<file path="src/rtl/ps2_pkg.sv">
// ps2_pkg: shared PS/2 constants, host transmitter FSM encodings and parity helper.
package ps2_pkg;

    localparam logic [2:0] S_IDLE      = 3'd0;
    localparam logic [2:0] S_INHIBIT   = 3'd1;
    localparam logic [2:0] S_RTS       = 3'd2;
    localparam logic [2:0] S_DATA      = 3'd3;
    localparam logic [2:0] S_WAIT_IDLE = 3'd4;

    localparam logic [7:0] PS2_CMD_RESET  = 8'hFF;
    localparam logic [7:0] PS2_CMD_ENABLE = 8'hF4;
    localparam logic [7:0] PS2_CMD_SETLED = 8'hED;

    localparam int PS2_FRAME_EDGES = 11;

    function automatic logic odd_parity(input logic [7:0] b);
        return ~^b;
    endfunction

endpackage

</file>
<file path="src/rtl/ps2_line_sync.sv">
// ps2_line_sync: 2-FF synchronizers for the PS/2 clock/data lines plus a clock falling-edge strobe.
module ps2_line_sync (
    input  logic i_clk,
    input  logic i_rst_n,
    input  logic i_ck,
    input  logic i_dt,
    output logic o_ck,
    output logic o_dt,
    output logic o_fall
);

    logic [1:0] r_ck;
    logic [1:0] r_dt;
    logic       r_ck_d;

    // Idle PS/2 lines are high, so reset to 1 to avoid a spurious edge
    always_ff @(posedge i_clk or negedge i_rst_n) begin
        if (!i_rst_n) begin
            r_ck   <= 2'b11;
            r_dt   <= 2'b11;
            r_ck_d <= 1'b1;
        end else begin
            r_ck   <= {r_ck[0], i_ck};
            r_dt   <= {r_dt[0], i_dt};
            r_ck_d <= r_ck[1];
        end
    end

    assign o_ck   = r_ck[1];
    assign o_dt   = r_dt[1];
    assign o_fall = r_ck_d & ~r_ck[1];

endmodule

</file>
<file path="src/rtl/ps2_host_tx.sv">
// ps2_host_tx: host-to-device PS/2 command transmitter (inhibit, request-to-send, 11-edge frame, ACK check).
// Define PS2_HOST_TX_TIMEOUT_EN to add a frame timeout from clock release to completion.
module ps2_host_tx
    import ps2_pkg::*;
#(
    parameter int CLK_HZ     = 50000000,
    parameter int INHIBIT_US = 120,
    parameter int TIMEOUT_MS = 20
)(
    input  logic       CLOCK,
    input  logic       reset,
    input  logic [7:0] txData,
    input  logic       txStart,
    output logic       busy,
    output logic       done,
    output logic       error,
    input  logic       ps2ckIn,
    input  logic       ps2dtIn,
    output logic       ps2ckOe,
    output logic       ps2dtOe
);

    localparam int INHIBIT_CYCLES = CLK_HZ / 1000000 * INHIBIT_US;
    localparam int IW             = $clog2(INHIBIT_CYCLES + 1);

    logic [2:0]    r_state;
    logic [9:0]    r_shift;
    logic [IW-1:0] r_cnt;
    logic [3:0]    r_edges;
    logic          r_dt;
    logic          r_done;
    logic          r_err;
    logic          w_ck;
    logic          w_dt;
    logic          w_fall;
    logic          w_timeout;
    logic          w_in_frame;

    ps2_line_sync u_sync (
        .i_clk   (CLOCK),
        .i_rst_n (reset),
        .i_ck    (ps2ckIn),
        .i_dt    (ps2dtIn),
        .o_ck    (w_ck),
        .o_dt    (w_dt),
        .o_fall  (w_fall)
    );

    assign w_in_frame = (r_state == S_DATA) || (r_state == S_WAIT_IDLE);

`ifdef PS2_HOST_TX_TIMEOUT_EN
    localparam int TO_CYCLES = CLK_HZ / 1000 * TIMEOUT_MS;
    localparam int TW        = $clog2(TO_CYCLES + 1);

    logic [TW-1:0] r_to;

    // Restarts at clock release, so it spans DATA entry through WAIT_IDLE
    always_ff @(posedge CLOCK or negedge reset) begin
        if (!reset)
            r_to <= '0;
        else
            r_to <= (r_state == S_RTS) ? '0 : w_in_frame ? r_to + TW'(1) : r_to;
    end

    assign w_timeout = w_in_frame && (r_to == TW'(TO_CYCLES - 1));
`else
    assign w_timeout = 1'b0;
`endif

    always_ff @(posedge CLOCK or negedge reset) begin
        if (!reset) begin
            r_state <= S_IDLE;
            r_shift <= '0;
            r_cnt   <= '0;
            r_edges <= '0;
            r_dt    <= 1'b0;
            r_done  <= 1'b0;
            r_err   <= 1'b0;
        end else begin
            r_done <= 1'b0;
            r_err  <= 1'b0;
            if (w_timeout) begin
                r_state <= S_IDLE;
                r_err   <= 1'b1;
            end else begin
                case (r_state)
                    S_IDLE: if (txStart) begin
                        r_shift <= {1'b1, odd_parity(txData), txData};
                        r_cnt   <= '0;
                        r_edges <= '0;
                        r_state <= S_INHIBIT;
                    end
                    S_INHIBIT: begin
                        r_cnt   <= r_cnt + IW'(1);
                        r_state <= (r_cnt == IW'(INHIBIT_CYCLES - 1)) ? S_RTS : S_INHIBIT;
                    end
                    S_RTS: begin
                        r_dt    <= 1'b1;
                        r_state <= S_DATA;
                    end
                    S_DATA: if (w_fall) begin
                        r_edges <= (r_edges == 4'(PS2_FRAME_EDGES)) ? r_edges : r_edges + 4'd1;
                        // Edges 1..10 present data, parity, stop; edge 11 is the device ACK slot
                        if (r_edges == 4'(PS2_FRAME_EDGES - 1)) begin
                            r_state <= w_dt ? S_IDLE : S_WAIT_IDLE;
                            r_err   <= w_dt;
                        end else begin
                            r_dt    <= ~r_shift[0];
                            r_shift <= {1'b0, r_shift[9:1]};
                        end
                    end
                    S_WAIT_IDLE: if (w_ck && w_dt) begin
                        r_done  <= 1'b1;
                        r_state <= S_IDLE;
                    end
                    default: r_state <= S_IDLE;
                endcase
            end
        end
    end

    assign busy    = r_state != S_IDLE;
    assign done    = r_done;
    assign error   = r_err;
    assign ps2ckOe = (r_state == S_INHIBIT) || (r_state == S_RTS);
    assign ps2dtOe = (r_state == S_RTS) || ((r_state == S_DATA) && r_dt);

endmodule

</file>
<file path="config.mk">
export PLATFORM = ihp-sg13g2
export DESIGN_NAME = ps2_host_tx
export DESIGN_NICKNAME = d
export VERILOG_FILES = /design/src/rtl/ps2_pkg.sv /design/src/rtl/ps2_line_sync.sv /design/src/rtl/ps2_host_tx.sv
export SDC_FILE = /design/constraint.sdc
export NUM_CORES = 1
export LEC_CHECK = 0
export ABC_CLOCK_PERIOD_IN_PS = 2400
export BUFFER_PORTS_ARGS = -buffer_cell sg13g2_buf_2
export CAP_MARGIN = 30
export CORE_MARGIN = 20
export CORE_UTILIZATION = 49
export DETAILED_ROUTE_END_ITERATION = 10
export GPL_TIMING_DRIVEN = 0
export PLACE_DENSITY_LB_ADDON = 0.25
export SETUP_SLACK_MARGIN = 0.3
export SYNTH_ARGS = -nofsm -noshare
export SYNTH_HDL_FRONTEND = slang
export SYNTH_SLANG_ARGS = --single-unit
export TNS_END_PERCENT = 30
</file>
<file path="constraint.sdc">
create_clock -name CLOCK -period 2.4 [get_ports CLOCK]
set_clock_uncertainty 0.2 [all_clocks]
set_input_delay 0.48 -clock CLOCK [delete_from_list [all_inputs] [get_ports CLOCK]]
set_output_delay 0.48 -clock CLOCK [all_outputs]
set_load 0.02 [all_outputs]
</file>
==> results, run 1 <==
- At the end of the flow, the number of nets in the layout was roughly 260.
- Routability-driven placement finished with a final weighted congestion of around 0.47.
- The overall overflow remaining after global route is 0.
- The repair_antennas step left the layout with diodes totalling 0.
- The number of antenna violations at the first check in global routing is 0.
- The sequential fraction of the synthesis area is around 52%.
- Across the VDD grid, the largest voltage drop is around 1.9 mV.
- The number of slew-limit violations in the final report is 0.
- The critical-path maximum fanout is 8.
- The number of warning messages in the yosys log is 1.
- The fraction of final layout cells sized beyond drive strength 1 is 13.41%.
- The via count of the first global-routing pass is between 1500 and 2000.
- The synthesized netlist occupies a cell area of 0.003602 mm2.
- Dividing the detail-routed via count by the number of cells gives ~6.4.
- The required time of the worst setup path is about 1.7 ns.
- The achievable clock frequency is between 500 and 600 MHz.
- Setup violations remaining at the end of the flow were counted as 0.
- The nature of the critical path startpoint is a flop.
- The first global-routing pass estimated 9597 um of wire.
- The tightest min-delay check is of the flop to flop type.
- The die extent in x is 125.7 um.
- Compared with the post-synthesis result, the final layout area differs by 11.74%.
- The final layout contains routed wiring with a total length of between 5000 and 6000 um.
- Of the post-synthesis cell area, the dominant cell type holds 51.69%.
- The wire-length estimate of the detail-placed layout is approximately 4400 um.
- Ranked by total cell area, the synthesized netlist is headed by sg13g2_dfrbpq_1 (52%), sg13g2_mux2_1 (12%), sg13g2_xnor2_1 (4.0%).
- The post-synthesis sequential element count is 38.
- The count of buffers added on input and output ports is 17.
- Setup repair after global routing left no endpoint under its margin.
- The number of max-fanout violations in the final report is 0.
- The H-tree was split into 3 levels.
- The critical path is of the flop to primary output type.
- Once the floorplan was initialized, standard cells occupied 53.10% of the core.
- The layer flagged by global routing as most heavily used is Metal2.
- The transition time at the pin with the least slew margin is between 0.2 and 0.25 ns.
- Clock tree synthesis found a total of 38 sinks.
- Across the run, the number of max-cap violations was 0.
- The number of library cell types mapped by synthesis is 26.
- Headroom to the max-slew limit came out at about 90%.
- The number of nets still failing antenna checks after routing is 0.
- The fraction of Metal3 tracks used by global routing is under 10%.
- The detailed-route via count is about 1600.
- The floorplan step defined a core boundary enclosing between 0.006 and 0.007 mm2.
- The global-route usage over all layers is roughly 5.5%.
- The clock latency reported for the late side of the worst-skew pair is about 0.22 ns.
- Pin placement for this block handled 18 I/O pins.
- Power spread over the standard cell area amounts to around 350 mW/mm2.
- The final worst-path setup slack is around 0.47 ns.
- The root buffer selected by CTS is sg13g2_buf_4.
- The die is ~130 um tall.
- In this run, the number of DRC markers left after iteration 0 of detailed routing was 96.
- Tap insertion was completed with 0 tapcells.
- After detailed routing, the average wire length per cell comes to roughly 24 um.
- The detailed-route DRC error count is 0.
- The time the worst path needs with I/O delays and setup is between 1.5 and 2 ns.
- Counting every net in the synthesized netlist gives between 200 and 250.
- The pre-CTS setup slack is ~0.6 ns.
- The synthesized instance count is approximately 200.
- STA classifies the critical path endpoint as a primary output.
- The number of setup buffers added after CTS is 0.
- In this run the deepest clock path goes through 2 buffers.
- The final number of hold-violating endpoints is 0.
- Summed over all cells, the static leakage comes to just under 200 nW.
- The post-synthesis cell type with the largest combined area is sg13g2_dfrbpq_1.
- At the worst endpoint, the arrival time is between 1 and 1.5 ns.
- The clock-pin transition on the worst setup and hold timing paths is around 0.04 ns.
- Each instance of the synthesized netlist takes up on average between 15 and 20 um2.
- The run finished with clean final reports.
- The maximum number of pins on one net before global-route repair is 9.
- In the final timing run, aggregate negative setup slack is 0 ns.
- The global routing usage on Metal2 is between 10% and 20%.
- The number of iterations in the first detailed-routing pass is 4.
- The Metal4 layer usage reported by global route is 0%.
- The total CTS buffers is 9.
- The area enclosed by the die boundary is 0.01581 mm2.
- The CTS tree is done.
- The floorplan has 21 rows.
- The part of the cycle the worst path needs is between 80% and 90%.
[state kept, by name (all words and copies together), names as in the netlist]
name and flops:
done 1, r_shift 10, r_edges 4, r_cnt 13
u_sync.r_dt 2, u_sync.r_ck_d 1, error 1, u_sync.r_ck 2
r_dt 1, r_state 3
[placed cells by master (no fill, tap or decap), types with 4 or more instances in the layout]
| master | n |
|---|---|
| sg13g2_nand2_1 | 10 |
| sg13g2_inv_1 | 20 |
| sg13g2_nand3_1 | 9 |
| sg13g2_buf_2 | 20 |
| sg13g2_nor2_1 | 16 |
| sg13g2_a221oi_1 | 4 |
| sg13g2_dfrbpq_1 | 38 |
| sg13g2_nor3_1 | 11 |
| sg13g2_a22oi_1 | 6 |
| sg13g2_o21ai_1 | 14 |
| sg13g2_buf_1 | 19 |
| sg13g2_nand4_1 | 4 |
| sg13g2_buf_4 | 9 |
| sg13g2_xnor2_1 | 10 |
| sg13g2_mux2_1 | 24 |
| sg13g2_a21oi_1 | 7 |
[cells by family after synthesis]
logic type | share of synthesized area, %
buffers and inverters | 4.685
xor gates and xnor gates | 4.030
muxes | 12.65
and+or+nand+nor | 17.18
AOI/OAI and AO/OA | 9.768
DFF | 51.69
[cell usage after synthesis (all sizes together)]
cell / n
or2: 1
o21ai: 14
nor2: 18
nand2b: 2
mux2: 25
a21o: 3
nor2b: 3
nor4: 3
a21oi: 7
and4: 2
nand3: 9
inv: 18
dfrbpq: 38
nand3b: 3
nand4: 4
nor3: 11
a22oi: 6
a221oi: 4
and2: 3
buf: 9
xnor2: 10
nand2: 10
[report_power, final]
group / internal, mW / switching, mW / total, mW
logic: 0.0704 / 0.0546 / 0.125
clock network: 0.140 / 0.136 / 0.276
registers: 0.953 / 0.0518 / 1.00
[layout make-up]
type	count	area (um2)
clock inverter	2	10.89
clock buffer	9	130.6
inverter	18	97.98
sequential	38	1862
fill	357	2758
multi-input combinational	138	1571
timing repair buffer	32	281.2
buffer	9	70.76
[per-layer routing]
layer	routed length [um]	share of wire, %	vias up
Metal5	34	0.58	-
Metal4	115	2.0	6
Metal3	2476	42	31
Metal2	3212	55	705
Metal1	-	-	825
[what timing repair did]
item | in CTS | in global routing
resized for setup | 0 | 0
hold buffers | 2 | 0
setup endpoints to repair | 0 | 0
endpoints found under the hold margin | 2 | 0
[path summary, 6_finish.rpt]
check / startpoint / endpoint / slack (ns) / depth (start not counted)
setup / recovery: r_state[0]$_DFFE_PN0P_ / ps2ckOe / 0.47 / 7
hold / removal: u_sync.r_ck[1]$_DFF_PN1_ / u_sync.r_ck_d$_DFF_PN1_ / 0.05 / 0
setup reg to reg: r_state[0]$_DFFE_PN0P_ / r_shift[7]$_DFFE_PN0P_ / 0.62 / 9
hold reg to reg: u_sync.r_ck[1]$_DFF_PN1_ / u_sync.r_ck_d$_DFF_PN1_ / 0.05 / 0
max in group asynchronous: reset / r_edges[2]$_DFFE_PN0P_ / 1.07 / 4
min in group asynchronous: reset / r_edges[0]$_DFFE_PN0P_ / 0.38 / 2
[through the flow]
step	cell area [um2]	util [%]	hold WS [ns]	instances	power (mW)
after floorplan	3602	-	-0.01642	203	1.092
after detailed placement	3850	56.77	-0.01424	233	1.136
after CTS	4024	59.34	0.05072	246	1.414
final	4024	59.34	0.04822	246	1.406
after global placement	3756	55.38	-0.01570	220	1.129
after global routing	4024	59.34	0.06388	246	1.456
[worst max-delay path: stages (launching register included)]
cell	delay, ns
sg13g2_dfrbpq_1	0.18
sg13g2_buf_2	0.07
sg13g2_buf_1	0.15
sg13g2_buf_1	0.13
sg13g2_buf_1	0.19
sg13g2_xnor2_1	0.13
sg13g2_nor2_1	0.06
sg13g2_buf_2	0.11
(Power assumes the default switching activity.)
==> run 2: changes to the inputs <==
ABC_CLOCK_PERIOD_IN_PS = 1600   (was 2400)
clock period = 1.6 ns   (was 2.4 ns; I/O delays follow)
==> run 2 against run 1 <==
Effect of this change: sequential share of layout area shrank 6.5 points; worst setup slack got worse by 0.38 ns; die area unchanged; combinational power is 97% higher; routed wire length grew 19%; sequential power grew 51%; cell count grew 18%; cell area is 17% higher; non-clock buffer count grew 44; critical path depth is the same; core utilization is 10 points higher; largest power group unchanged.
==> results, run 2 (synthesis gave the netlist of run 1 again) <==
- The overall overflow remaining after global route is 0 (unchanged).
- Setup repair after global routing could not meet its margin everywhere.
- The area enclosed by the die boundary is 0.01581 mm2 (unchanged).
- The via count of the first global-routing pass is 1663 (+3.9%).
- The standard-cell row count came to 21 (unchanged).
- The layout overhead on the synthesized area is 30.48%.
- The number of endpoints failing setup at the final stage came to 0 (unchanged).
- The amount of wire on Metal4 after detailed routing is 334 um (+190%).
- The buffers plus inverters on the worst setup path is 5 (unchanged).
- The area of the core came to 0.006782 mm2 (unchanged).
- The kind of end point of the critical path is a primary output.
- The number of H-tree branching levels is 3 (unchanged).
- The worst flop-to-flop path startpoint is r_state[0]$_DFFE_PN0P_.
- The final critical path takes up between 90% and 100% of the cycle.
- In the final layout, the registers with the most flip-flops are r_cnt x13, r_shift x10, r_edges x4.
- The final number of hold-violating endpoints was 0 (unchanged).
- The number of antenna repair diodes is 0 (unchanged).
- The HPWL after detailed placement is 4325 um (-1.3%).
- The number of iterations in the first detailed-routing pass is 4 (unchanged).
- The leakage power summed over all cells is 166.2 nW (-14%).
- The maximum number of pins on one net before global-route repair came to 9 (unchanged).
- Ranked by flip-flop count, first place goes to r_cnt.
- The total CTS buffers is 9 (unchanged).
- The tightest slew margin relative to the limit is 90.44% (+0.23 points).
- The origin of the worst min-delay path is u_sync.r_ck[1]$_DFF_PN1_.
- The CTS tree is done.
- The achievable clock frequency is 661.0 MHz.
- The critical path startpoint is r_state[0]$_DFFE_PN0P_.
- The time the worst path needs with I/O delays and setup is approximately 1.5 ns.
- The final weighted congestion in routability-driven placement came to 0.4706 (-0.15%).
- The number of DRC markers in iteration 0 was 95 (-1.0%).
- The library cells used most frequently in the layout, excluding fill and tap cells, are sg13g2_buf_1 (42), sg13g2_dfrbpq_1 (33), sg13g2_buf_2 (27).
- The required time of the worst setup path is 1.08 ns (-0.64 ns).
- The maximum vdd ir drop was 4.033 mV (+120%).
- The wire length of the first global-routing pass is 10290 um (+7.2%).
- The number of vias per cell after detailed routing was 6.162 (-3.3%).
- Among all stages on the critical path, the largest delay is contributed by sg13g2_dfrbpq_1.
- The power density normalized to cell area is 465.6 mW/mm2 (+33%).
- The critical-path maximum fanout is 4 (-4).
- The number of max-fanout violations in the final report was 0 (unchanged).
- The delay of the slowest cell on the worst path was 0.18 ns (about the same).
- The critical path class is flop to primary output.
- The floorplan die height is 125.7 um (unchanged).
- The number of flip-flops under the largest register name is 13 (unchanged).
- The number of buffers on the longest clock path was 2 (unchanged).
- The global-route usage over all layers came to 5.894% (+0.41 points).
- The length of routed Metal3 wiring was 2901 um (+17%).
- The library cell used most frequently in the layout, excluding fill and tap cells, is sg13g2_buf_1.
- Among cell families on the critical path, the largest total delay comes from buffers and inverters.
- The wire length after detailed routing was 6938 um (+19%).
- The number of ports placed on the die boundary is 18 (unchanged).
- The nature of the critical path startpoint is a flop.
- The number of cells on the worst hold path is 0 (unchanged).
- The cell count of the worst reg-to-reg path is 11 (+2).
- The final net count is 303 (+17%).
- The max capacitance violation total is 0 (unchanged).
- The run finished with clean final reports.
- The average wire per cell in the routed design is 23.92 um (+0.81%).
- The worst hold path terminates at u_sync.r_ck_d$_DFF_PN1_.
- The clock latency reported for the late side of the worst-skew pair is 0.22 ns (about the same).
- The number of port buffers is 17 (unchanged).
- In this run the worst hold path is classified as flop to flop.
- The filler cell count came to 303 (-15%).
- The Metal2 wire length is 3702 um (+15%).
- The arrival time reported for the critical path endpoint is 0.99 ns (-0.26 ns).
- The root buffer selected by CTS is sg13g2_buf_4.
- The tap cell count came to 0 (unchanged).
- The number of nets still failing antenna checks after routing is 0 (unchanged).
- The detailed-route DRC error count is 0 (unchanged).
- The utilization of the core after routing came to 69.29% (+10 points).
- The starting density of the core is 53.10% (unchanged).
- The signal on the critical path passes through buf_2, buf_8, buf_16, buf_16, xnor2_1, nor2_1, buf_2.
- The detailed-route via count is 1787 (+14%).
- The number of slew-limit violations in the final report is 0 (unchanged).
- The overall power consumption is 2.188 mW (+56%).
- The clock-pin transition on the worst setup and hold timing paths is 0.04 ns (about the same).
- The number of antenna violations at the first check in global routing is 0 (unchanged).
- The die extent in x is 125.7 um (unchanged).
- The destination of the worst register-to-register timing path is r_shift[7]$_DFFE_PN0P_.
- The transition time at the pin with the least slew margin came to 0.2396 ns (-0.005815 ns).
- The internal reg-to-reg setup slack is 0.10 ns (-0.52 ns).
- The TritonCTS sink count is 38 (unchanged).
- The fraction of final layout cells sized beyond drive strength 1 came to 23.45% (+10 points).
[run 2: changes by cell type in the layout (fill, tap and decap cells not counted), moves of 5 or more]
cell             delta
sg13g2_buf_1       +23
sg13g2_buf_2        +7
sg13g2_buf_8       +10
sg13g2_dfrbpq_1     -5
sg13g2_dfrbpq_2     +5
[run 2: layer usage]
| layer | GRT usage [%] | part of all wire [%] | vias to the layer above |
|---|---|---|---|
| Metal1 | - | - | 916 |
| Metal2 | 15.05 | 53 | 810 |
| Metal3 | 9.255 | 42 | 61 |
| Metal4 | 0 | 4.8 | 0 |
| Metal5 | 0 | 0 | - |
[run 2: area by class of cell]
| class | count | area, um2 | share of cell area, % |
|---|---|---|---|
| Clock buffer | 9 | 130.6 | 2.780 |
| Buffer | 9 | 145.2 | 3.089 |
| Sequential cell | 38 | 1871 | 39.81 |
| Multi-Input combinational cell | 138 | 1635 | 34.79 |
| Inverter | 18 | 110.7 | 2.355 |
| Clock inverter | 2 | 10.89 | 0.2317 |
| Timing Repair Buffer | 76 | 796.5 | 16.95 |
[run 2: worst max path at each step]
stage                              to  slack [ns]  depth (start not counted)
2_1_floorplan   r_cnt[12]$_DFFE_PN0P_        0.19                          5
6_report                      ps2ckOe        0.09                          7
3_3_place_gp    r_cnt[10]$_DFFE_PN0P_        0.06                          5
3_5_place_dp   r_shift[7]$_DFFE_PN0P_       -0.15                          9
4_1_cts                       ps2ckOe        0.06                          7
5_1_grt                       ps2ckOe        0.04                          7
[run 2: per-stage QoR]
stage / hold slack (ns) / setup TNS (ns) / setup WS (ns) / cell area, um2 / cells
4_1_cts: 0.04449 / 0 / 0.06415 / 4316 / 261
3_3_place_gp: -0.01541 / 0 / 0.05876 / 3756 / 220
2_1_floorplan: -0.01642 / 0 / 0.1874 / 3602 / 203
5_1_grt: 0.06413 / 0 / 0.03644 / 4699 / 290
3_5_place_dp: -0.01578 / -1.144 / -0.1496 / 3850 / 233
6_report: 0.04428 / 0 / 0.08707 / 4699 / 290
[run 2: where the power goes]
part / switching, mW / internal [mW]
Sequential: 0.0753 / 1.44
Clock: 0.219 / 0.210
Combinational: 0.112 / 0.135
Total: 0.406 / 1.78
[run 2: repair_timing]
item | CTS | global route
endpoints found under the hold margin | 4 | 0
setup buffers | 13 | 29
gates resized for setup | 24 | 33
endpoints found under the setup margin | 32 | 34
pin swaps | 5 | 14
hold buffers | 4 | 0
[run 2: worst register-to-register path: cells and delay by family, from the launching register on]
kind          cells  stage delay [ns]
flops             1             0.18
buf+inv           7             0.61
mux               1             0.14
simple gates      3             0.26
